This run uses the ASAP7 PDK with modified .lib files. The gates' delay, capacitance and power values were changed, so the results differ from those of the original ASAP7. The other PDK files (.lef, .gds, wire RC) are unchanged.

## config.mk

```make
export PLATFORM = asap7
export DESIGN_NAME = aes_inv_key_sched
export DESIGN_NICKNAME = d
export VERILOG_FILES = /design/src/rtl/aes_key_pkg.sv /design/src/rtl/aes_sbox_dyn.sv /design/src/rtl/aes_inv_key_sched.sv
export SDC_FILE = /design/constraint.sdc
export NUM_CORES = 1
export LEC_CHECK = 0
export BC_NLDM_LIB_FILES = /design/modified/asap7sc7p5t_AO_RVT_FF_nldm_211120.lib /design/modified/asap7sc7p5t_INVBUF_RVT_FF_nldm_220122.lib /design/modified/asap7sc7p5t_OA_RVT_FF_nldm_211120.lib /design/modified/asap7sc7p5t_SIMPLE_RVT_FF_nldm_211120.lib /design/modified/asap7sc7p5t_SEQ_RVT_FF_nldm_220123.lib
export BUFFER_PORTS_ARGS = -buffer_cell BUFx2_ASAP7_75t_R
export CORE_UTILIZATION = 30
export CORNER = BC
export DETAILED_ROUTE_END_ITERATION = 6
export PLACE_DENSITY_LB_ADDON = 0.1
export SLEW_MARGIN = 20
export SYNTH_ARGS = -nofsm -noshare
export SYNTH_HDL_FRONTEND = slang
export SYNTH_SLANG_ARGS = --single-unit
```

## constraint.sdc

```tcl
# times in ps, capacitances in fF
create_clock -name clk -period 570 [get_ports clk]
set_input_delay 0 -clock clk [delete_from_list [all_inputs] [get_ports clk]]
set_output_delay 0 -clock clk [all_outputs]
set_load 5 [all_outputs]
```

## src/rtl/aes_key_pkg.sv

```systemverilog
// Shared constants for the inverse AES-128 key schedule: round count, final Rcon,
// forward S-box table and the backward Rcon step.
package aes_key_pkg;

  localparam int         NUM_ROUNDS = 10;
  localparam logic [7:0] RCON_LAST  = 8'h36;

  typedef enum logic {
    IDLE,
    OUT
  } state_t;

  localparam logic [7:0] SBOX [256] = '{
    8'h63, 8'h7c, 8'h77, 8'h7b, 8'hf2, 8'h6b, 8'h6f, 8'hc5, 8'h30, 8'h01, 8'h67, 8'h2b, 8'hfe, 8'hd7, 8'hab, 8'h76,
    8'hca, 8'h82, 8'hc9, 8'h7d, 8'hfa, 8'h59, 8'h47, 8'hf0, 8'had, 8'hd4, 8'ha2, 8'haf, 8'h9c, 8'ha4, 8'h72, 8'hc0,
    8'hb7, 8'hfd, 8'h93, 8'h26, 8'h36, 8'h3f, 8'hf7, 8'hcc, 8'h34, 8'ha5, 8'he5, 8'hf1, 8'h71, 8'hd8, 8'h31, 8'h15,
    8'h04, 8'hc7, 8'h23, 8'hc3, 8'h18, 8'h96, 8'h05, 8'h9a, 8'h07, 8'h12, 8'h80, 8'he2, 8'heb, 8'h27, 8'hb2, 8'h75,
    8'h09, 8'h83, 8'h2c, 8'h1a, 8'h1b, 8'h6e, 8'h5a, 8'ha0, 8'h52, 8'h3b, 8'hd6, 8'hb3, 8'h29, 8'he3, 8'h2f, 8'h84,
    8'h53, 8'hd1, 8'h00, 8'hed, 8'h20, 8'hfc, 8'hb1, 8'h5b, 8'h6a, 8'hcb, 8'hbe, 8'h39, 8'h4a, 8'h4c, 8'h58, 8'hcf,
    8'hd0, 8'hef, 8'haa, 8'hfb, 8'h43, 8'h4d, 8'h33, 8'h85, 8'h45, 8'hf9, 8'h02, 8'h7f, 8'h50, 8'h3c, 8'h9f, 8'ha8,
    8'h51, 8'ha3, 8'h40, 8'h8f, 8'h92, 8'h9d, 8'h38, 8'hf5, 8'hbc, 8'hb6, 8'hda, 8'h21, 8'h10, 8'hff, 8'hf3, 8'hd2,
    8'hcd, 8'h0c, 8'h13, 8'hec, 8'h5f, 8'h97, 8'h44, 8'h17, 8'hc4, 8'ha7, 8'h7e, 8'h3d, 8'h64, 8'h5d, 8'h19, 8'h73,
    8'h60, 8'h81, 8'h4f, 8'hdc, 8'h22, 8'h2a, 8'h90, 8'h88, 8'h46, 8'hee, 8'hb8, 8'h14, 8'hde, 8'h5e, 8'h0b, 8'hdb,
    8'he0, 8'h32, 8'h3a, 8'h0a, 8'h49, 8'h06, 8'h24, 8'h5c, 8'hc2, 8'hd3, 8'hac, 8'h62, 8'h91, 8'h95, 8'he4, 8'h79,
    8'he7, 8'hc8, 8'h37, 8'h6d, 8'h8d, 8'hd5, 8'h4e, 8'ha9, 8'h6c, 8'h56, 8'hf4, 8'hea, 8'h65, 8'h7a, 8'hae, 8'h08,
    8'hba, 8'h78, 8'h25, 8'h2e, 8'h1c, 8'ha6, 8'hb4, 8'hc6, 8'he8, 8'hdd, 8'h74, 8'h1f, 8'h4b, 8'hbd, 8'h8b, 8'h8a,
    8'h70, 8'h3e, 8'hb5, 8'h66, 8'h48, 8'h03, 8'hf6, 8'h0e, 8'h61, 8'h35, 8'h57, 8'hb9, 8'h86, 8'hc1, 8'h1d, 8'h9e,
    8'he1, 8'hf8, 8'h98, 8'h11, 8'h69, 8'hd9, 8'h8e, 8'h94, 8'h9b, 8'h1e, 8'h87, 8'he9, 8'hce, 8'h55, 8'h28, 8'hdf,
    8'h8c, 8'ha1, 8'h89, 8'h0d, 8'hbf, 8'he6, 8'h42, 8'h68, 8'h41, 8'h99, 8'h2d, 8'h0f, 8'hb0, 8'h54, 8'hbb, 8'h16
  };

  // Undo one forward Rcon doubling; 0x1b is where the forward walk wrapped from 0x80.
  function automatic logic [7:0] inv_xtime(input logic [7:0] r);
    return (r == 8'h1b) ? 8'h80 : {1'b0, r[7:1]};
  endfunction

endpackage

```

## src/rtl/aes_sbox_dyn.sv

```systemverilog
// Forward AES S-box with a dynamic output mask (result = S(value) ^ mask).
module aes_sbox_dyn
  import aes_key_pkg::*;
(
  input  logic [7:0] value,
  input  logic [7:0] mask,
  output logic [7:0] result
);

  assign result = SBOX[value] ^ mask;

endmodule

```

## src/rtl/aes_inv_key_sched.sv

```systemverilog
// On-the-fly inverse AES-128 key schedule: streams round keys 10..0 from the last round key.
// Optional expected-key comparator enabled by macro AES_INV_KEY_CHECK_EN.
module aes_inv_key_sched
  import aes_key_pkg::*;
(
`ifdef AES_INV_KEY_CHECK_EN
  input  logic [0:127] exp_key,
  output logic         key_match,
`endif
  input  logic         clk,
  input  logic         rst_n,
  input  logic         start,
  input  logic [0:127] last_key,
  input  logic [0:7]   sbox_mask,
  output logic [0:127] key_out,
  output logic [0:3]   key_no,
  output logic         key_valid,
  input  logic         key_ready,
  output logic         busy,
  output logic         done
);

  state_t       state_reg, state_next;
  logic [0:127] key_reg, key_next;
  logic [0:3]   no_reg, no_next;
  logic         valid_reg, valid_next;
  logic         busy_reg, busy_next;
  logic         done_reg, done_next;
  logic [7:0]   rcon_reg, rcon_next;
  logic [7:0]   mask_reg, mask_next;
`ifdef AES_INV_KEY_CHECK_EN
  logic         match_reg, match_next;
`endif

  logic [0:31]  w0, w1, w2, w3;
  logic [0:31]  p0, p1, p2, p3;
  logic [0:31]  rot, sub;
  logic [0:127] prev_key;

  assign w0 = key_reg[0:31];
  assign w1 = key_reg[32:63];
  assign w2 = key_reg[64:95];
  assign w3 = key_reg[96:127];

  // Forward schedule is w'[i] = w'[i-1] ^ w[i]; XORing neighbours recovers the previous words.
  assign p3  = w3 ^ w2;
  assign p2  = w2 ^ w1;
  assign p1  = w1 ^ w0;
  assign rot = {p3[8:31], p3[0:7]};

  generate
    for (genvar gi = 0; gi < 4; gi++) begin : g_subword
      aes_sbox_dyn u_sbox (
        .value  (rot[gi*8 +: 8]),
        .mask   (mask_reg),
        .result (sub[gi*8 +: 8])
      );
    end
  endgenerate

  assign p0       = w0 ^ sub ^ {rcon_reg, 24'h0};
  assign prev_key = {p0, p1, p2, p3};

  always_comb begin
    state_next = state_reg;
    key_next   = key_reg;
    no_next    = no_reg;
    valid_next = valid_reg;
    busy_next  = busy_reg;
    done_next  = 1'b0;
    rcon_next  = rcon_reg;
    mask_next  = mask_reg;
`ifdef AES_INV_KEY_CHECK_EN
    match_next = match_reg;
`endif
    case (state_reg)
      IDLE: begin
        if (start) begin
          key_next   = last_key;
          mask_next  = sbox_mask;
          no_next    = '0;
          rcon_next  = RCON_LAST;
          valid_next = 1'b1;
          busy_next  = 1'b1;
          state_next = OUT;
`ifdef AES_INV_KEY_CHECK_EN
          match_next = 1'b0;
`endif
        end
      end
      OUT: begin
        if (valid_reg && key_ready) begin
          if (no_reg == 4'(NUM_ROUNDS)) begin
            valid_next = 1'b0;
            busy_next  = 1'b0;
            done_next  = 1'b1;
            state_next = IDLE;
`ifdef AES_INV_KEY_CHECK_EN
            match_next = (key_reg == exp_key);
`endif
          end else begin
            key_next  = prev_key;
            no_next   = no_reg + 4'd1;
            rcon_next = inv_xtime(rcon_reg);
          end
        end
      end
      default: state_next = IDLE;
    endcase
  end

  always_ff @(posedge clk or negedge rst_n) begin
    if (!rst_n) begin
      state_reg <= IDLE;
      key_reg   <= '0;
      no_reg    <= '0;
      valid_reg <= 1'b0;
      busy_reg  <= 1'b0;
      done_reg  <= 1'b0;
      rcon_reg  <= RCON_LAST;
      mask_reg  <= '0;
`ifdef AES_INV_KEY_CHECK_EN
      match_reg <= 1'b0;
`endif
    end else begin
      state_reg <= state_next;
      key_reg   <= key_next;
      no_reg    <= no_next;
      valid_reg <= valid_next;
      busy_reg  <= busy_next;
      done_reg  <= done_next;
      rcon_reg  <= rcon_next;
      mask_reg  <= mask_next;
`ifdef AES_INV_KEY_CHECK_EN
      match_reg <= match_next;
`endif
    end
  end

  assign key_out   = key_reg;
  assign key_no    = no_reg;
  assign key_valid = valid_reg;
  assign busy      = busy_reg;
  assign done      = done_reg;
`ifdef AES_INV_KEY_CHECK_EN
  assign key_match = match_reg;
`endif

endmodule

```

## asap7_excerpts/config.mk

```make
# Excerpt of asap7/config.mk
# A value set with ?= is a default, which the design's own settings replace.
export DONT_USE_CELLS          = *x1p*_ASAP7* *xp*_ASAP7*
export DONT_USE_CELLS          += SDF* ICG*
export IO_PLACER_H             ?= M4
export IO_PLACER_V             ?= M5
export PLACE_DENSITY ?= 0.60
export MIN_ROUTING_LAYER       ?= M2
export MIN_CLK_ROUTING_LAYER   ?= M4
export MAX_ROUTING_LAYER       ?= M7
```

## asap7_excerpts/tech.lef

```lef
# Excerpt of asap7/lef/asap7_tech_1x_201209.lef
LAYER M1
  TYPE ROUTING ;
  DIRECTION VERTICAL ;
  PITCH 0.036 ;
  WIDTH 0.018 ;
END M1
LAYER M2
  TYPE ROUTING ;
  DIRECTION HORIZONTAL ;
  WIDTH 0.018 ;
  PITCH 0.045 0.036 ;
END M2
LAYER M3
  TYPE ROUTING ;
  DIRECTION VERTICAL ;
  PITCH 0.036 ;
  WIDTH 0.018 ;
END M3
LAYER M4
  TYPE ROUTING ;
  DIRECTION HORIZONTAL ;
  PITCH 0.048 ;
  WIDTH 0.024 ;
END M4
LAYER M5
  TYPE ROUTING ;
  DIRECTION VERTICAL ;
  PITCH 0.048 ;
  WIDTH 0.024 ;
END M5
LAYER M6
  TYPE ROUTING ;
  DIRECTION HORIZONTAL ;
  PITCH 0.064 ;
  WIDTH 0.032 ;
END M6
LAYER M7
  TYPE ROUTING ;
  DIRECTION VERTICAL ;
  PITCH 0.064 ;
  WIDTH 0.032 ;
  TYPE ROUTING ;
  DIRECTION VERTICAL ;
END M7
# Excerpt of asap7/lef/asap7sc7p5t_28_R_1x_220121a.lef
SITE asap7sc7p5t
  CLASS CORE ;
  SIZE 0.054 BY 0.270 ;
END asap7sc7p5t
```

## asap7_excerpts/setRC.tcl

```tcl
# Excerpt of asap7/setRC.tcl
# Resistance in kohm and capacitance in fF, per um of wire. Final timing uses extracted values instead.
set_layer_rc -layer M2 -resistance 4.62311E-02 -capacitance 1.84542E-01
set_layer_rc -layer M3 -resistance 3.63251E-02 -capacitance 1.53955E-01
set_layer_rc -layer M4 -resistance 2.03083E-02 -capacitance 1.89434E-01
set_layer_rc -layer M5 -resistance 1.93005E-02 -capacitance 1.71593E-01
set_layer_rc -layer M6 -resistance 1.18619E-02 -capacitance 1.76146E-01
set_layer_rc -layer M7 -resistance 1.25311E-02 -capacitance 1.47030E-01
set_wire_rc -signal -resistance 3.23151E-02 -capacitance 1.73323E-01
set_wire_rc -clock -resistance 5.13971E-02 -capacitance 1.44549E-01
```

## asap7_excerpts/modified/cells.lib

```liberty
/* modified .lib (not the original values) */
/* An excerpt, not the whole library; the values are the modified ones that the flow read. It holds,
   for a selection of cell families, the type with the most instances after synthesis of run 1. Some
   cells of the worst setup path after synthesis of run 1 are included. Delay tables are given for
   some arcs of that path, cut to the rows and columns near its slews and loads. Where several
   tables fit an arc's edges, the slowest sets its delay; tables that set no delay on this path are
   left out. The other tables are samples, cut to their first index points. Units and nominal
   conditions, the same in each file, are given once. Other cells, attributes and tables are
   omitted. */
/* /design/modified/asap7sc7p5t_AO_RVT_FF_nldm_211120.lib (modified) */
library (asap7sc7p5t_AO_RVT_FF_nldm_211120) {
  delay_model : table_lookup;
  capacitive_load_unit (1,ff);
  leakage_power_unit : "1pW";
  time_unit : "1ps";
  voltage_unit : "1V";
  nom_voltage : 0.77;
  lu_table_template (delay_template_7x7_x1) {
    variable_1 : input_net_transition;
    variable_2 : total_output_net_capacitance;
  }
  power_lut_template (power_template_7x7_x1) {
    variable_1 : input_transition_time;
    variable_2 : total_output_net_capacitance;
  }
  cell (AO21x1_ASAP7_75t_R) {
    area : 0.08748;
    leakage_power () {
      value : 53.3098;
    }
    pin (Y) {
      direction : output;
      function : "(A1 * A2) + (B)";
      max_capacitance : 46.08;
      internal_power () {
        related_pin : "B";
        when : "(!A1 * !A2)";
        rise_power (power_template_7x7_x1) {
          index_1 ("5, 10");
          index_2 ("0.72, 1.44");
          values ( \
            "0.100896, 0.105643", \
            "0.0960514, 0.0999572" \
          );
        }
      }
    }
    pin (A1) {
      direction : input;
      capacitance : 0.489806;
    }
    pin (A2) {
      direction : input;
      capacitance : 0.500997;
    }
    pin (B) {
      direction : input;
      capacitance : 0.501226;
    }
  }
  cell (AOI221x1_ASAP7_75t_R) {
    area : 0.20412;
    pin (Y) {
      direction : output;
      function : "(!A1 * !B1 * !C) + (!A1 * !B2 * !C) + (!A2 * !B1 * !C) + (!A2 * !B2 * !C)";
      max_capacitance : 46.08;
      timing () {
        related_pin : "B1";
        timing_sense : negative_unate;
        timing_type : combinational;
        when : "(A1 * !A2 * B2 * !C)";
        cell_fall (delay_template_7x7_x1) {
          index_1 ("5, 10, 20");
          index_2 ("0.72, 1.44");
          values ( \
            "9.32896, 12.0849", \
            "10.5452, 13.3952", \
            "13.1026, 16.0694" \
          );
        }
      }
    }
    pin (A1) {
      direction : input;
      capacitance : 0.770774;
    }
    pin (A2) {
      direction : input;
      capacitance : 0.73447;
    }
    pin (B1) {
      direction : input;
      capacitance : 0.772666;
    }
    pin (B2) {
      direction : input;
      capacitance : 0.740386;
    }
    pin (C) {
      direction : input;
      capacitance : 0.753139;
    }
  }
}
/* /design/modified/asap7sc7p5t_INVBUF_RVT_FF_nldm_220122.lib (modified) */
library (asap7sc7p5t_INVBUF_RVT_FF_nldm_211120) {
  lu_table_template (delay_template_7x7_x1) {
    variable_1 : input_net_transition;
    variable_2 : total_output_net_capacitance;
  }
  cell (BUFx2_ASAP7_75t_R) {
    area : 0.0729;
    leakage_power () {
      value : 63.4944;
    }
    pin (Y) {
      direction : output;
      function : "A";
      max_capacitance : 92.16;
    }
    pin (A) {
      direction : input;
      capacitance : 0.646287;
    }
  }
  cell (BUFx3_ASAP7_75t_R) {
    area : 0.08748;
    pin (Y) {
      direction : output;
      function : "A";
      max_capacitance : 92.16;
      timing () {
        related_pin : "A";
        timing_sense : positive_unate;
        timing_type : combinational;
        cell_rise (delay_template_7x7_x1) {
          index_1 ("10, 20, 40, 80");
          index_2 ("5.76, 11.52");
          values ( \
            "22.7871, 29.6332", \
            "26.3088, 33.0995", \
            "31.038, 37.9478", \
            "37.2409, 44.177" \
          );
        }
      }
    }
    pin (A) {
      direction : input;
      capacitance : 0.776735;
    }
  }
  cell (INVx1_ASAP7_75t_R) {
    area : 0.04374;
    leakage_power () {
      value : 31.9639;
    }
    pin (Y) {
      direction : output;
      function : "!A";
      max_capacitance : 46.08;
      timing () {
        related_pin : "A";
        timing_sense : negative_unate;
        timing_type : combinational;
        cell_rise (delay_template_7x7_x1) {
          index_1 ("5, 10");
          index_2 ("0.72, 1.44, 2.88");
          values ( \
            "6.69248, 9.2372, 14.2202", \
            "8.59699, 11.4041, 16.3647" \
          );
        }
      }
    }
    pin (A) {
      direction : input;
      capacitance : 0.670042;
    }
  }
}
/* /design/modified/asap7sc7p5t_OA_RVT_FF_nldm_211120.lib (modified) */
library (asap7sc7p5t_OA_RVT_FF_nldm_211120) {
  lu_table_template (delay_template_7x7_x1) {
    variable_1 : input_net_transition;
    variable_2 : total_output_net_capacitance;
  }
  power_lut_template (power_template_7x7_x1) {
    variable_1 : input_transition_time;
    variable_2 : total_output_net_capacitance;
  }
  cell (OA21x2_ASAP7_75t_R) {
    area : 0.10206;
    leakage_power () {
      value : 76.9554;
    }
    pin (Y) {
      direction : output;
      function : "(A1 * B) + (A2 * B)";
      max_capacitance : 92.16;
      timing () {
        related_pin : "A1";
        timing_sense : positive_unate;
        timing_type : combinational;
        cell_fall (delay_template_7x7_x1) {
          index_1 ("5, 10, 20, 40");
          index_2 ("1.44, 2.88");
          values ( \
            "17.1587, 19.6691", \
            "18.2362, 20.7415", \
            "20.4572, 22.9548", \
            "23.9682, 26.5468" \
          );
        }
      }
      internal_power () {
        related_pin : "B";
        when : "(!A1 * A2)";
        rise_power (power_template_7x7_x1) {
          index_1 ("5, 10");
          index_2 ("1.44, 2.88");
          values ( \
            "0.17688, 0.185066", \
            "0.172074, 0.179716" \
          );
        }
      }
    }
    pin (A1) {
      direction : input;
      capacitance : 0.568888;
    }
    pin (A2) {
      direction : input;
      capacitance : 0.596611;
    }
    pin (B) {
      direction : input;
      capacitance : 0.585415;
    }
  }
}
/* /design/modified/asap7sc7p5t_SIMPLE_RVT_FF_nldm_211120.lib (modified) */
library (asap7sc7p5t_SIMPLE_RVT_FF_nldm_250407) {
  lu_table_template (delay_template_7x7) {
    variable_1 : input_net_transition;
    variable_2 : total_output_net_capacitance;
  }
  cell (AND2x2_ASAP7_75t_R) {
    area : 0.08748;
    cell_leakage_power : 53.0059;
    leakage_power () {
      value : 53.0059;
    }
    pin (Y) {
      direction : output;
      function : "(A * B)";
      max_capacitance : 92.16;
      timing () {
        related_pin : "A";
        timing_sense : positive_unate;
        timing_type : combinational;
        cell_rise (delay_template_7x7) {
          index_1 ("5, 10, 20");
          index_2 ("1.44, 2.88");
          values ( \
            "10.8483, 12.7058", \
            "11.5723, 13.4281", \
            "12.8646, 14.7302" \
          );
        }
      }
    }
    pin (A) {
      direction : input;
      capacitance : 0.548561;
    }
    pin (B) {
      direction : input;
      capacitance : 0.559701;
    }
  }
  cell (MAJx2_ASAP7_75t_R) {
    area : 0.13122;
    cell_leakage_power : 87.3728;
    leakage_power () {
      value : 87.3728;
    }
    pin (Y) {
      direction : output;
      function : "(A * B) + (A * C) + (B * C)";
      max_capacitance : 92.16;
      timing () {
        related_pin : "A";
        timing_sense : positive_unate;
        timing_type : combinational;
        cell_rise (delay_template_7x7) {
          index_1 ("5, 10");
          index_2 ("1.44, 2.88");
          values ( \
            "21.0997, 24.3641", \
            "22.9335, 26.1929" \
          );
        }
      }
    }
    pin (A) {
      direction : input;
      capacitance : 0.7393;
    }
    pin (B) {
      direction : input;
      capacitance : 1.40078;
    }
    pin (C) {
      direction : input;
      capacitance : 1.20631;
    }
  }
  cell (NAND2x1_ASAP7_75t_R) {
    area : 0.08748;
    cell_leakage_power : 61.3392;
    leakage_power () {
      value : 61.3392;
    }
    pin (Y) {
      direction : output;
      function : "(!A) + (!B)";
      max_capacitance : 46.08;
      timing () {
        related_pin : "B";
        timing_sense : negative_unate;
        timing_type : combinational;
        cell_rise (delay_template_7x7) {
          index_1 ("5, 10");
          index_2 ("0.72, 1.44");
          values ( \
            "7.60012, 10.1407", \
            "9.52072, 12.098" \
          );
        }
      }
    }
    pin (A) {
      direction : input;
      capacitance : 0.949502;
    }
    pin (B) {
      direction : input;
      capacitance : 0.950884;
    }
  }
  cell (NOR2x1_ASAP7_75t_R) {
    area : 0.08748;
    cell_leakage_power : 32.5698;
    leakage_power () {
      value : 32.5698;
    }
    pin (Y) {
      direction : output;
      function : "(!A * !B)";
      max_capacitance : 46.08;
      timing () {
        related_pin : "A";
        timing_sense : negative_unate;
        timing_type : combinational;
        cell_rise (delay_template_7x7) {
          index_1 ("5, 10");
          index_2 ("0.72, 1.44");
          values ( \
            "8.03138, 10.2675", \
            "9.47399, 11.7814" \
          );
        }
      }
    }
    pin (A) {
      direction : input;
      capacitance : 1.23107;
    }
    pin (B) {
      direction : input;
      capacitance : 1.24773;
    }
  }
  cell (OR2x2_ASAP7_75t_R) {
    area : 0.08748;
    pin (Y) {
      direction : output;
      function : "(A) + (B)";
      max_capacitance : 92.16;
      timing () {
        related_pin : "A";
        timing_sense : positive_unate;
        timing_type : combinational;
        cell_rise (delay_template_7x7) {
          index_1 ("10, 20, 40");
          index_2 ("1.44, 2.88, 5.76");
          values ( \
            "12.0417, 13.8271, 16.9886", \
            "14.2773, 16.0626, 19.2157", \
            "17.5167, 19.3374, 22.5332" \
          );
        }
      }
    }
    pin (A) {
      direction : input;
      capacitance : 0.614307;
    }
    pin (B) {
      direction : input;
      capacitance : 0.612085;
    }
  }
  cell (OR3x1_ASAP7_75t_R) {
    area : 0.08748;
    cell_leakage_power : 35.6753;
    leakage_power () {
      value : 35.6753;
    }
    pin (Y) {
      direction : output;
      function : "(A) + (B) + (C)";
      max_capacitance : 46.08;
    }
    pin (A) {
      direction : input;
      capacitance : 0.699454;
    }
    pin (B) {
      direction : input;
      capacitance : 0.65611;
    }
    pin (C) {
      direction : input;
      capacitance : 0.691507;
    }
  }
  cell (TIEHIx1_ASAP7_75t_R) {
    area : 0.04374;
    cell_leakage_power : 0.527556;
    leakage_power () {
      value : 0.527556;
    }
    pin (H) {
      direction : output;
      function : "1";
    }
  }
  cell (XNOR2x2_ASAP7_75t_R) {
    area : 0.16038;
    cell_leakage_power : 117.317;
    leakage_power () {
      value : 117.317;
    }
    pin (Y) {
      direction : output;
      function : "(A * B) + (!A * !B)";
      max_capacitance : 92.16;
    }
    pin (A) {
      direction : input;
      capacitance : 1.20129;
    }
    pin (B) {
      direction : input;
      capacitance : 1.12592;
    }
  }
  cell (XOR2x2_ASAP7_75t_R) {
    area : 0.16038;
    pin (Y) {
      direction : output;
      function : "(A * !B) + (!A * B)";
      max_capacitance : 92.16;
      timing () {
        related_pin : "B";
        timing_sense : non_unate;
        timing_type : combinational;
        cell_rise (delay_template_7x7) {
          index_1 ("20, 40");
          index_2 ("1.44, 2.88, 5.76");
          values ( \
            "21.5477, 23.5415, 26.9398", \
            "24.9136, 26.8985, 30.2924" \
          );
        }
      }
    }
    pin (A) {
      direction : input;
      capacitance : 1.10537;
    }
    pin (B) {
      direction : input;
      capacitance : 1.20073;
    }
  }
}
/* /design/modified/asap7sc7p5t_SEQ_RVT_FF_nldm_220123.lib (modified) */
library (asap7sc7p5t_SEQ_RVT_FF_nldm_220123) {
  lu_table_template (delay_template_7x7) {
    variable_1 : input_net_transition;
    variable_2 : total_output_net_capacitance;
  }
  power_lut_template (passive_power_template_7x1) {
    variable_1 : input_transition_time;
  }
  cell (DFFASRHQNx1_ASAP7_75t_R) {
    area : 0.37908;
    leakage_power () {
      value : 99.1489;
    }
    pin (QN) {
      direction : output;
      function : "IQN";
      max_capacitance : 46.08;
      timing () {
        related_pin : "CLK";
        timing_sense : non_unate;
        timing_type : rising_edge;
        cell_rise (delay_template_7x7) {
          index_1 ("5, 10");
          index_2 ("1.44, 2.88, 5.76, 11.52");
          values ( \
            "42.4996, 48.6207, 58.7826, 76.0687", \
            "44.1011, 50.2251, 60.3849, 77.7099" \
          );
        }
      }
    }
    pin (CLK) {
      direction : input;
      capacitance : 0.422648;
      internal_power () {
        when : "(!D * !RESETN * !SETN * !QN)";
        rise_power (passive_power_template_7x1) {
          index_1 ("5, 10, 20");
          values ( \
            "0.3345, 0.32966, 0.324972" \
          );
        }
      }
    }
    pin (D) {
      direction : input;
      capacitance : 0.52368;
    }
    pin (RESETN) {
      direction : input;
      capacitance : 0.674444;
    }
    pin (SETN) {
      direction : input;
      capacitance : 0.978146;
    }
    ff (IQN,IQNN) {
      clear : "!SETN";
      clocked_on : "CLK";
      next_state : "!D";
      preset : "!RESETN";
    }
  }
}
```

Results with the modified .lib:
Yosys cells after proc, flatten, opt, wreduce, memory -nomap -nowiden
Memories as Yosys holds them, arrays and structs flattened.
Cells that the tools add are included.

storage, ports and cells
  flip-flop bits (word level) = 151
  bits in read-only memories = 8192
  bits of input ports = 140
  word-level logic and storage cells = 72
  memories kept = 4

cells by class
  add/sub/neg operators = 1
  order comparisons = 4
  equality and inequality tests = 6
  multiplexer cells = 32
  bitwise logic cells = 14
  reduce and logical (&&, ||, !) cells = 4

memories
  name             words  bits a word  rd ports  clocked after Yosys merged registers in  wr ports  line                text
  (no name shown)  256    8            1         0                                        0         aes_sbox_dyn.sv:10  assign result = SBOX[value] ^ mask;
  (no name shown)  256    8            1         0                                        0         aes_sbox_dyn.sv:10
  (no name shown)  256    8            1         0                                        0         aes_sbox_dyn.sv:10
  (no name shown)  256    8            1         0                                        0         aes_sbox_dyn.sv:10

operators by type and width
  operator                                                                  number
  128-bit 2-to-1 mux                                                        3
  128-bit case mux with 2 select lines                                      1
  32-bit XOR                                                                5
  8-bit 2-to-1 mux                                                          12
  9-bit greater-or-equal comparator (second input constant)                 4
  8-bit NOT with 9-bit output                                               4
  8-bit XOR                                                                 4
  8-bit case mux with 2 select lines                                        1
  4-bit 2-to-1 mux                                                          3
  1-bit 2-to-1 mux                                                          9
  8-bit by 5-bit equality test with 1-bit output (second input constant)    1
  4-bit case mux with 2 select lines                                        1
  3-bit AND reduction                                                       2
  4-bit by 1-bit adder with 4-bit output (second input constant)            1
  4-bit equality test (second input constant)                               1
  2-bit by 1-bit inequality test with 1-bit output (second input constant)  2
  2-bit inequality test (second input constant)                             2
  1-bit case mux with 2 select lines                                        2
  2-bit AND reduction                                                       1
  1-bit logical AND                                                         1
  1-bit NOT                                                                 1

Longest topological paths before layout
Gate-level depths: netlist of run 1.

  depth in word-level cells = 11
  depth in mapped cells = 11

Modules after synthesis
From an unflattened synthesis of run 1, not the netlist that was laid out.

unflattened totals
  cells, all modules = 3524
  area, all modules = 395.730 µm²

modules (own cells, without submodules)
  module                                   instances  cells an instance  area an instance (µm²)  seq. area each (µm²)
  aes_sbox_dyn at g_subword[1].u_sbox ...  3          603                63.613                  0.000
  aes_inv_key_sched                        1          1138               143.628                 57.241
  aes_sbox_dyn at g_subword[0].u_sbox      1          577                61.265                  0.000

Least setup slack after synthesis of run 1
No wires, ideal clock.

  path type = reg2reg
  start point = register key_reg, in the netlist key_out[76]
  end point = register key_reg, in the netlist key_out[7]
  arrival = 260.9 ps
  path slack = 293.9 ps
  cell stages (with the launch flop) = 11
  path buffers = 3
  clock period less this slack = 276.1 ps
  cell sequence = DFFASRHQNx1 XOR2x2 BUFx4f BUFx2 BUFx3 OA31x2 AOI221x1 OA21x2 OR5x1 NAND2x1 OR2x2

on the way
  longest elaborated chain between the ends = 11

RTL lines
  element                                               line                      text
  start: declaration                                    aes_inv_key_sched.sv:24   logic [0:127] key_reg, key_next;
  start signal: assignment                              aes_inv_key_sched.sv:127  key_reg <= key_next;
  32-bit XOR                                            aes_inv_key_sched.sv:46   assign p3 = w3 ^ w2;
  8-bit NOT with 9-bit output (not written as such)     aes_sbox_dyn.sv:10
  memory read 256 x 8 bit                               n/a
  8-bit 2-to-1 mux (not written as such) (2 in series)  aes_sbox_dyn.sv:10
  8-bit XOR                                             aes_sbox_dyn.sv:10
  32-bit XOR (2 in series)                              aes_inv_key_sched.sv:61   assign p0 = w0 ^ sub ^ {rcon_reg, 24'h0};
  128-bit 2-to-1 mux                                    aes_inv_key_sched.sv:93   if (no_reg == 4'(NUM_ROUNDS)) begin
  128-bit 2-to-1 mux                                    aes_inv_key_sched.sv:92   if (valid_reg && key_ready) begin
  128-bit case mux with 2 select lines                  aes_inv_key_sched.sv:76   case (state_reg)

No other way between the ends. The select of a mux whose other input is x is not followed.
A chain may end at the register's enable or synchronous reset.

Worst setup path in the final report of run 1
  start point = register key_reg, in the netlist key_out[94]
  end point = register key_reg, in the netlist key_out[21]

The elaborated chain is that of the path after synthesis.

The excerpt's cells in the synthesized netlist of run 1
cells by type
  cell                           number  area (µm²)
  AO21x1                         402     35.167
  BUFx2                          280     20.412
  NAND2x1                        257     22.482
  OA21x2                         252     25.719
  AND2x2                         184     16.096
  OR3x1                          169     14.784
  INVx1                          159     6.955
  DFFASRHQNx1                    151     57.241
  XNOR2x2                        71      11.387
  BUFx3                          58      5.074
  XOR2x2                         32      5.132
  NOR2x1                         23      2.012
  AOI221x1                       22      4.491
  OR2x2                          20      1.750
  MAJx2                          9       1.181
  TIEHIx1                        1       0.044
  types not in the excerpt (32)  1068    134.500
  total                          3158    364.427

Cell delays on the worst setup path before layout of run 1
No wires, ideal clock.

start of the path
  path type = reg2reg
  launch clock arrival = 0.0 ps

arcs
  cell         arc        transitions   input transition (ps)  load (fF)  cell delay (ps)  arrival at the output (ps)
  DFFASRHQNx1  CLK -> QN  rise -> rise  0.0                    4.51       52.8             52.8
  XOR2x2       B -> Y     rise -> rise  38.5                   5.20       29.4             82.2
  BUFx4f       A -> Y     rise -> rise  15.4                   6.82       23.7             105.8
  BUFx2        A -> Y     rise -> rise  17.4                   5.34       28.6             134.5
  BUFx3        A -> Y     rise -> rise  24.4                   5.82       27.4             161.9
  OA31x2       A1 -> Y    rise -> rise  19.5                   0.76       24.1             186.0
  AOI221x1     B1 -> Y    rise -> fall  7.9                    0.57       9.4              195.4
  OA21x2       A1 -> Y    fall -> fall  18.5                   1.55       20.3             215.7
  OR5x1        D -> Y     fall -> fall  8.6                    0.95       24.9             240.6
  NAND2x1      B -> Y     fall -> rise  9.7                    0.60       9.0              249.6
  OR2x2        A -> Y     rise -> rise  11.8                   0.52       11.3             260.9

at the end point
  arrival = 260.9 ps
  required time = 554.8 ps
  path slack = 293.9 ps

Results with the modified .lib:
==> results of run 1 <==
==> synth_stat cells (4+ instances only) <==
master / n / area [um^2]
BUFx4f: 19 / 2.22
AO32x1: 98 / 11.4
OA33x2: 6 / 0.875
AND3x1: 145 / 12.7
AOI211x1: 18 / 3.15
AOI22x1: 26 / 3.79
OAI22x1: 20 / 2.92
OAI21x1: 56 / 6.53
BUFx2: 280 / 20.4
AO222x2: 15 / 2.62
OA211x2: 178 / 20.8
XOR2x2: 32 / 5.13
OA22x2: 11 / 1.60
AOI21x1: 35 / 4.08
OA222x2: 70 / 12.2
OR4x1: 69 / 7.04
MAJx2: 9 / 1.18
NOR3x1: 4 / 0.642
OR3x1: 169 / 14.8
AND2x2: 184 / 16.1
OR2x2: 20 / 1.75
OA21x2: 252 / 25.7
NAND2x2: 5 / 0.729
NOR2x1: 23 / 2.01
OR5x1: 12 / 1.40
XNOR2x2: 71 / 11.4
AO31x2: 5 / 1.17
DFFASRHQNx1: 151 / 57.2
NAND2x1: 257 / 22.5
AO211x2: 6 / 1.40
XNOR2x1: 6 / 1.05
OA31x2: 12 / 2.62
AO22x1: 36 / 4.72
AND4x1: 62 / 6.33
BUFx6f: 15 / 2.19
AO221x1: 118 / 17.2
AOI221x1: 22 / 4.49
NAND3x1: 4 / 0.642
INVx1: 159 / 6.95
AO21x1: 402 / 35.2
AND5x1: 8 / 0.933
AO33x2: 5 / 0.729
BUFx3: 58 / 5.07
==> stage by stage <==
step | instances | hold WS [ps] | cell area, um^2 | util
2_1_floorplan | 3308 | -27.1 | 371 | -
3_3_place_gp | 3541 | 17.4 | 372 | 0.309
3_5_place_dp | 3543 | 18.1 | 372 | 0.309
4_1_cts | 4227 | 0.0512 | 428 | 0.356
5_1_grt | 4232 | 0.535 | 428 | 0.356
6_report | 4232 | 2.18 | 428 | 0.356
==> critical path, cell delays in order (launching register included) <==
cell,delay [ps]
DFFASRHQNx1,60
XOR2x2,51
NAND2x1,68
OA211x2,58
OAI21x1,10
OA211x2,23
OA31x2,22
XNOR2x1,14
OAI22x1,11
BUFx2,27
AOI22x1,9
BUFx2,21
==> layer usage <==
layer	part of all wire	routed length, um	vias up	track usage
M5	0.028	423	4	0.0247
M6	0	0	2	0
M1	-	-	13400	-
M2	0.36	5510	22000	0.299
M7	0.00026	4	-	0
M3	0.48	7230	3753	0.254
M4	0.13	2030	364	0.0453
==> how the worst max path moves through the flow <==
stage                            from           to  slack (ps)  depth (start not counted)
after floorplan           key_out[76]   key_out[7]         294                         10
after CTS                 key_out[93]  key_out[23]         161                         11
after global routing      key_out[68]  key_out[29]         135                         12
after global placement    key_out[68]  key_out[24]         207                          9
final                     key_out[94]  key_out[21]         135                         11
after detailed placement  key_out[93]  key_out[23]         203                          9
==> cell type report <==
cell class / count / area (um^2)
Clock buffer: 25 / 7.39
Clock inverter: 6 / 0.554
Fill cell: 6020 / 774
Inverter: 159 / 6.98
Multi-Input combinational cell: 2474 / 270
Sequential cell: 151 / 57.2
Tap cell: 321 / 9.36
Tie cell: 151 / 6.60
Timing Repair Buffer: 945 / 69.6
==> cell families (layout without fill, tap and decap cells) <==
kind of cell / Yosys count / in the layout
AND/OR/NAND/NOR: 963 / 963
other: 1 / 151
adder cells (fa/ha/maj): 9 / 9
AO/OA/AOI/OAI: 1393 / 1393
flip-flops: 151 / 151
buffers and inverters: 532 / 1135
XOR/XNOR: 109 / 109
==> repair_timing <==
action / in CTS / in global routing
endpoints found under the hold margin: 178 / 5
setup buffers: 0 / 0
hold buffers: 653 / 5
==> flow_summary_export.csv, run 1 <==
group,metric,value,unit
logic_synthesis,synth-simple-area-share,0.241,
clock_network,cts_tree,"built",
hold_path,worst_hold_path.endpoint,"key_out[58]",
routing,num_vias,39500,
logic_synthesis,yosysWarnings,1,
logic_synthesis,synth_flop_cell,"DFFASRHQNx1",
routing,wl_per_cell,3.59,um
routing,vias_per_cell,9.34,
clock_network,cts_resized,0,
sta,period_share,0.763,
logic_synthesis,synth_area,364,um^2
logic_synthesis,synth_compound_area_frac,0.449,
grt,grt_pass1_wl,21500,um
logic_synthesis,async_reset_ff_frac,1.00,
placement,gp_congestion,0.623,
logic_synthesis,synth_comb_area_leader,"compound AO/OA/AOI/OAI gates",
sta,fmax,2300,MHz
layout,nets,4039,
clock_network,cts_buffer_depth,2,
logic_synthesis,synth_cells,3158,
setup_path,crit_arrival,510,ps
floorplan,fp-row-count,128,
floorplan,dieArea,1360,um^2
logic_synthesis,yosysSeqAreaShare,0.157,
sta,fin_skew,12.9,ps
floorplan,ios,275,
floorplan,die_w,36.9,um
placement,dp_hpwl,9700,um
hold_path,hp-class,"input pin to flip-flop",
clock_network,clock_sinks,151,
layout,largest_register_ffs,128,
layout,most-common-layout-cells,"BUFx2 (932), AO21x1 (402), NAND2x1 (255), OA21x2 (252), AND2x2 (184)",
floorplan,start_util,0.303,
sta,tns,0,ps
flow_run,drv_cap,0,
clock_network,clk_pin_slew,15,ps
setup_path,cp_max_fo,61,
grt,grt_max_degree,82,
hold_path,min_from,"last_key[58]",
grt,grt-ovfl-total,0,
sta,tightest_slew,234,ps
placement,placement.io_buffers,274,
floorplan,coreArea,1200,um^2
setup_path,cp-start-kind,"flip-flop",
logic_synthesis,ys_ff_latch,151,
routing,totalWireLength,15200,um
setup_path,r2r-end,"key_out[21]",
clock_network,insertion_delay,96,ps
logic_synthesis,synth_xor_area_frac,0.0482,
outcome,status,"complete, no violations",
layout,final_common_cell,"BUFx2",
sta,setup-violations-final,0,
sta,final-hold-violation-count,0,
logic_synthesis,synthAdderAreaFrac,0.00324,
setup_path,timing.rr.start,"key_out[94]",
sta,relSlewSlack,0.267,
logic_synthesis,ys_types,48,
clock_network,cts-root-buf,"BUFx8",
placement,pre_cts_ws,203,ps
setup_path,path_class,"flip-flop to flip-flop",
sta,rsz0062_at_grt,"no",
grt,grt_pass1_vias,33500,
setup_path,reg2reg_depth,11,
hold_path,hold_depth,7,
floorplan,die_h,36.9,um
routing,route.detailed.drc,0,
layout,n_antenna_cell,0,
sta,drv_slew,0,
setup_path,end_kind,"flip-flop",
clock_network,cts_made_buffers,17,
layout,drive_above_1_share,0.476,
routing,drtAntennaViolNets,0,
sta,worst_slack,135,ps
setup_path,r2r_slack,135,ps
sta,period_needed,435,ps
clock_network,htreeDepth,4,
layout,area_growth,17.4,%
routing,drtIter0Drc,1265,
logic_synthesis,syn_avg_cell_area,0.115,um^2
grt,grtUsageTotal,0.128,
setup_path,required,645,ps
routing,drtPass1Iterations,5,
Power of run 1 is not shown: default switching activity piles up to over one toggle a cycle in this logic, so the estimate is an artifact.
==> inputs of run 2 (changes only) <==
==> constraint.sdc (replaced) <==
# times in ps, capacitances in fF
create_clock -name clk -period 440 [get_ports clk]
set_input_delay 0 -clock clk [delete_from_list [all_inputs] [get_ports clk]]
set_output_delay 0 -clock clk [all_outputs]
set_load 5 [all_outputs]
Results with the modified .lib:
==> flow_summary_export.csv, run 2 (synthesized netlist as in run 1, its figures left out) <==
group,metric,value,unit
sta,final-hold-violation-count,0,
setup_path,cp-endpoint,"key_out[8]",
floorplan,coreArea,1200,um^2
routing,totalWireLength,15500,um
sta,tns,0,ps
layout,area_growth,19.3,%
floorplan,fp-row-count,128,
clock_network,clock_sinks,151,
grt,grt-ovfl-total,0,
clock_network,cts_resized,0,
setup_path,timing.rr.start,"key_out[84]",
layout,largest_register_ffs,128,
setup_path,r2r_slack,25,ps
layout,final_common_cell,"BUFx2",
outcome,status,"complete, no violations",
floorplan,dieArea,1360,um^2
setup_path,cp-start-kind,"flip-flop",
placement,placed_area,375,um^2
sta,drv_slew,0,
routing,drtAntennaViolNets,0,
grt,grt_max_degree,84,
routing,drtPass1Iterations,4,
flow_run,drv_cap,0,
clock_network,cts_made_buffers,17,
layout,most-common-layout-cells,"BUFx2 (968), AO21x1 (402), NAND2x1 (255), OA21x2 (252), AND2x2 (184)",
floorplan,die_h,36.9,um
clock_network,cts_buffer_depth,2,
grt,grtUsageTotal,0.131,
clock_network,cts_tree,"built",
floorplan,ios,275,
setup_path,cp_max_fo,53,
routing,num_vias,40100,
sta,period_needed,415,ps
clock_network,cts_setup_buffers,0,
placement,dp_hpwl,10200,um
routing,drtIter0Drc,1434,
floorplan,start_util,0.303,
sta,relSlewSlack,0.250,
clock_network,insertion_delay,92,ps
sta,fin_skew,11.1,ps
clock_network,cts-root-buf,"BUFx8",
routing,vias_per_cell,9.31,
grt,grt_pass1_vias,33900,
setup_path,reg2reg_depth,11,
setup_path,required,509,ps
floorplan,die_w,36.9,um
layout,n_antenna_cell,0,
clock_network,clk_pin_slew,15,ps
clock_network,htreeDepth,4,
setup_path,crit_arrival,484,ps
routing,route.detailed.drc,0,
placement,placement.io_buffers,274,
grt,grt_pass1_wl,21900,um
hold_path,hp-class,"input pin to async pin",
setup_path,crit_start,"key_out[84]",
sta,tightest_slew,240,ps
sta,setup-violations-final,0,
routing,wl_per_cell,3.60,um
layout,fillers,6021,
setup_path,path_class,"flip-flop to flip-flop",
layout,nets,4112,
setup_path,r2r-end,"key_out[8]",
sta,fmax,2410,MHz
layout,design_area,435,um^2
placement,gp_congestion,0.633,
setup_path,end_kind,"flip-flop",
sta,rsz0062_at_grt,"no",
layout,drive_above_1_share,0.486,
sta,period_share,0.943,
## run 2: worst min path at each step
stage	from	end	slack (ps)	cells after the start
detailed placement	sbox_mask[4]	mask_reg[3]	18	2
floorplan	rst_n	rcon_reg[1]	-27	0
global placement	sbox_mask[4]	mask_reg[3]	18	2
global route	last_key[25]	key_out[25]	2	7
CTS	last_key[33]	key_out[33]	0.2	7
finish	rst_n	key_out[93]	6	5
## run 2: critical path, cell delays in order (launching register included)
cell	delay [ps]
DFFASRHQNx1	58
XOR2x2	44
NAND2x1	88
AO32x1	28
OAI21x1	7
OA211x2	24
OA211x2	25
XNOR2x1	13
AO22x1	19
BUFx2	18
AOI22x1	10
BUFx2	21
## run 2: repair_timing
item                                    in CTS  in global routing
endpoints found under the setup margin       0                  0
endpoints found under the hold margin      253                  0
hold buffers                               695                  0
## run 2: area by class of cell
| cell class | instances | area [um^2] | share of cell area |
|---|---|---|---|
| multi-input combinational | 2474 | 270 | 0.622 |
| tap | 321 | 9.36 | 0.0215 |
| inverter | 159 | 6.98 | 0.0161 |
| sequential | 151 | 57.2 | 0.132 |
| timing repair buffer | 1018 | 75.7 | 0.174 |
| clock inverter | 10 | 1.44 | 0.00332 |
| tie | 151 | 6.60 | 0.0152 |
| clock buffer | 22 | 7.09 | 0.0163 |
## run 2: per-layer routing
layer / track usage / up-vias / wire (um)
M7: 0.000979 / - / 13
M6: 0.00109 / 2 / 15
M5: 0.0323 / 10 / 573
M4: 0.0422 / 462 / 2030
M3: 0.260 / 3980 / 7340
M2: 0.302 / 22100 / 5520
M1: - / 13500 / -
## run 2: per-stage QoR
step	hold WS (ps)	instances	utilization	setup slack, ps
2_1_floorplan	-27.1	3308	-	164
3_3_place_gp	17.5	3579	0.312	95.9
3_5_place_dp	17.7	3579	0.312	96.6
4_1_cts	0.218	4306	0.362	55.3
5_1_grt	2.49	4306	0.362	22.1
6_report	5.80	4306	0.362	24.9
Power of run 2 is left out for the same reason.
==> inputs of run 3 (changes only) <==
--- a/config.mk
+++ b/config.mk
@@ -7,6 +7,7 @@
 export LEC_CHECK = 0
 export BC_NLDM_LIB_FILES = /design/modified/asap7sc7p5t_AO_RVT_FF_nldm_211120.lib /design/modified/asap7sc7p5t_INVBUF_RVT_FF_nldm_220122.lib /design/modified/asap7sc7p5t_OA_RVT_FF_nldm_211120.lib /design/modified/asap7sc7p5t_SIMPLE_RVT_FF_nldm_211120.lib /design/modified/asap7sc7p5t_SEQ_RVT_FF_nldm_220123.lib
 export BUFFER_PORTS_ARGS = -buffer_cell BUFx2_ASAP7_75t_R
+export CORE_ASPECT_RATIO = 0.75
 export CORE_UTILIZATION = 30
 export CORNER = BC
 export DETAILED_ROUTE_END_ITERATION = 6
Results with the modified .lib:
==> flow_summary_export.csv, run 3 (synthesized netlist as in run 1, its figures left out) <==
group,metric,value,unit
grt,m3_usage,0.250,
routing,totalWireLength,15200,um
setup_path,required,510,ps
setup_path,crit_arrival,477,ps
grt,grt-ovfl-total,0,
layout,largest_register_ffs,128,
grt,grtUsageTotal,0.128,
routing,drtAntennaViolNets,0,
sta,tns,0,ps
grt,use_m2,0.311,
layout,n_antenna_cell,0,
routing,route.detailed.drc,0,
layout,nets,4102,
sta,rsz0062_at_grt,"no",
hold_path,hp-class,"input pin to async pin",
sta,setup-violations-final,0,
routing,wl_per_cell,3.56,um
sta,period_needed,407,ps
flow_run,drv_cap,0,
clock_network,insertion_delay,90,ps
setup_path,r2r-end,"key_out[29]",
setup_path,path_class,"flip-flop to flip-flop",
sta,fmax,2460,MHz
sta,tightest_slew,225,ps
floorplan,die_w,42.2,um
clock_network,cts_tree,"built",
setup_path,end_kind,"flip-flop",
clock_network,clk_pin_slew,14,ps
routing,drtIter0Drc,1400,
grt,grt_pass1_wl,21700,um
routing,num_vias,40000,
clock_network,clock_sinks,151,
layout,fillers,6007,
setup_path,reg2reg_depth,10,
routing,vias_per_cell,9.40,
setup_path,cp-start-kind,"flip-flop",
sta,worst_slack,32.7,ps
clock_network,cts_buffer_depth,2,
outcome,status,"complete, no violations",
placement,placed_area,374,um^2
grt,busiest_layer,"M2",
grt,m4_usage,0.0414,
clock_network,cts_made_buffers,17,
placement,pre_cts_ws,96.5,ps
sta,final-hold-violation-count,0,
layout,drive_above_1_share,0.485,
floorplan,die_h,32.2,um
placement,placement.io_buffers,274,
sta,drv_slew,0,
floorplan,start_util,0.303,
layout,final_core_util,0.358,
floorplan,dieArea,1360,um^2
layout,final_common_cell,"BUFx2",
setup_path,cp_max_fo,72,
grt,grt_max_degree,82,
clock_network,cts_setup_buffers,0,
clock_network,htreeDepth,4,
setup_path,timing.rr.start,"key_out[70]",
layout,design_area,431,um^2
layout,area_growth,18.4,%
setup_path,r2r_slack,33,ps
grt,grt_pass1_vias,34300,
floorplan,coreArea,1200,um^2
floorplan,fp-row-count,111,
layout,most-common-layout-cells,"BUFx2 (965), AO21x1 (402), NAND2x1 (255), OA21x2 (252), AND2x2 (184)",
placement,dp_hpwl,9850,um
placement,gp_congestion,0.614,
routing,drtPass1Iterations,5,
sta,fin_skew,11.1,ps
sta,period_share,0.926,
clock_network,cts-root-buf,"BUFx8",
floorplan,ios,275,
sta,relSlewSlack,0.298,
==> run 3: cell count changes in the layout (fill, tap and decap cells not counted), sizes merged <==
cell     change
INV          -2
BUF          -6
CKINVDC      -2
==> run 3: routing by layer <==
metal / wire (um) / up-vias
M4: 1980 / 417
M7: 0 / -
M6: 0 / 0
M2: 5730 / 22200
M5: 388 / 4
M3: 7050 / 3803
M1: - / 13500
==> run 3: worst max-delay path by stage <==
stage	to	from	cells after the start	slack, ps
after floorplan	key_out[7]	key_out[76]	10	164
after global placement	key_out[20]	key_out[94]	9	97
after detailed placement	key_out[20]	key_out[94]	9	96
after CTS	key_out[20]	key_out[94]	11	52
after global routing	key_out[29]	key_out[69]	11	34
final	key_out[29]	key_out[70]	10	33
==> run 3: final cells by class <==
class,count,area (um^2),share of cell area
well taps,278,8.11,0.0188
repair buffers,1008,74.7,0.173
multi-input cells,2474,270,0.626
tie cells,151,6.60,0.0153
flip-flops and latches,151,57.2,0.133
inverters,159,6.98,0.0162
clock buffers,26,7.06,0.0164
clock inverters,6,0.437,0.00101
==> run 3: stage by stage <==
| step | hold slack (ps) | instances |
|---|---|---|
| after floorplan | -27.1 | 3308 |
| after global placement | 16.8 | 3531 |
| after global routing | 0.844 | 4253 |
| after CTS | 0.101 | 4252 |
| final | 2.80 | 4253 |
| after detailed placement | 17.0 | 3531 |
==> run 3: what timing repair did <==
action | 4_1_cts | 5_1_grt
hold buffers | 689 | 1
resized for setup | 0 | 0
endpoints found under the hold margin | 242 | 1
==> run 3: critical path, cell delays in order (launching register included) <==
cell         delay [ps]
DFFASRHQNx1          59
XNOR2x2              51
NAND2x1              67
AOI211x1             41
NOR3x1               16
OA21x2               19
AND5x1               23
AOI22x1               8
BUFx2                24
OAI22x1              10
BUFx2                24
Power of run 3 is left out for the same reason.
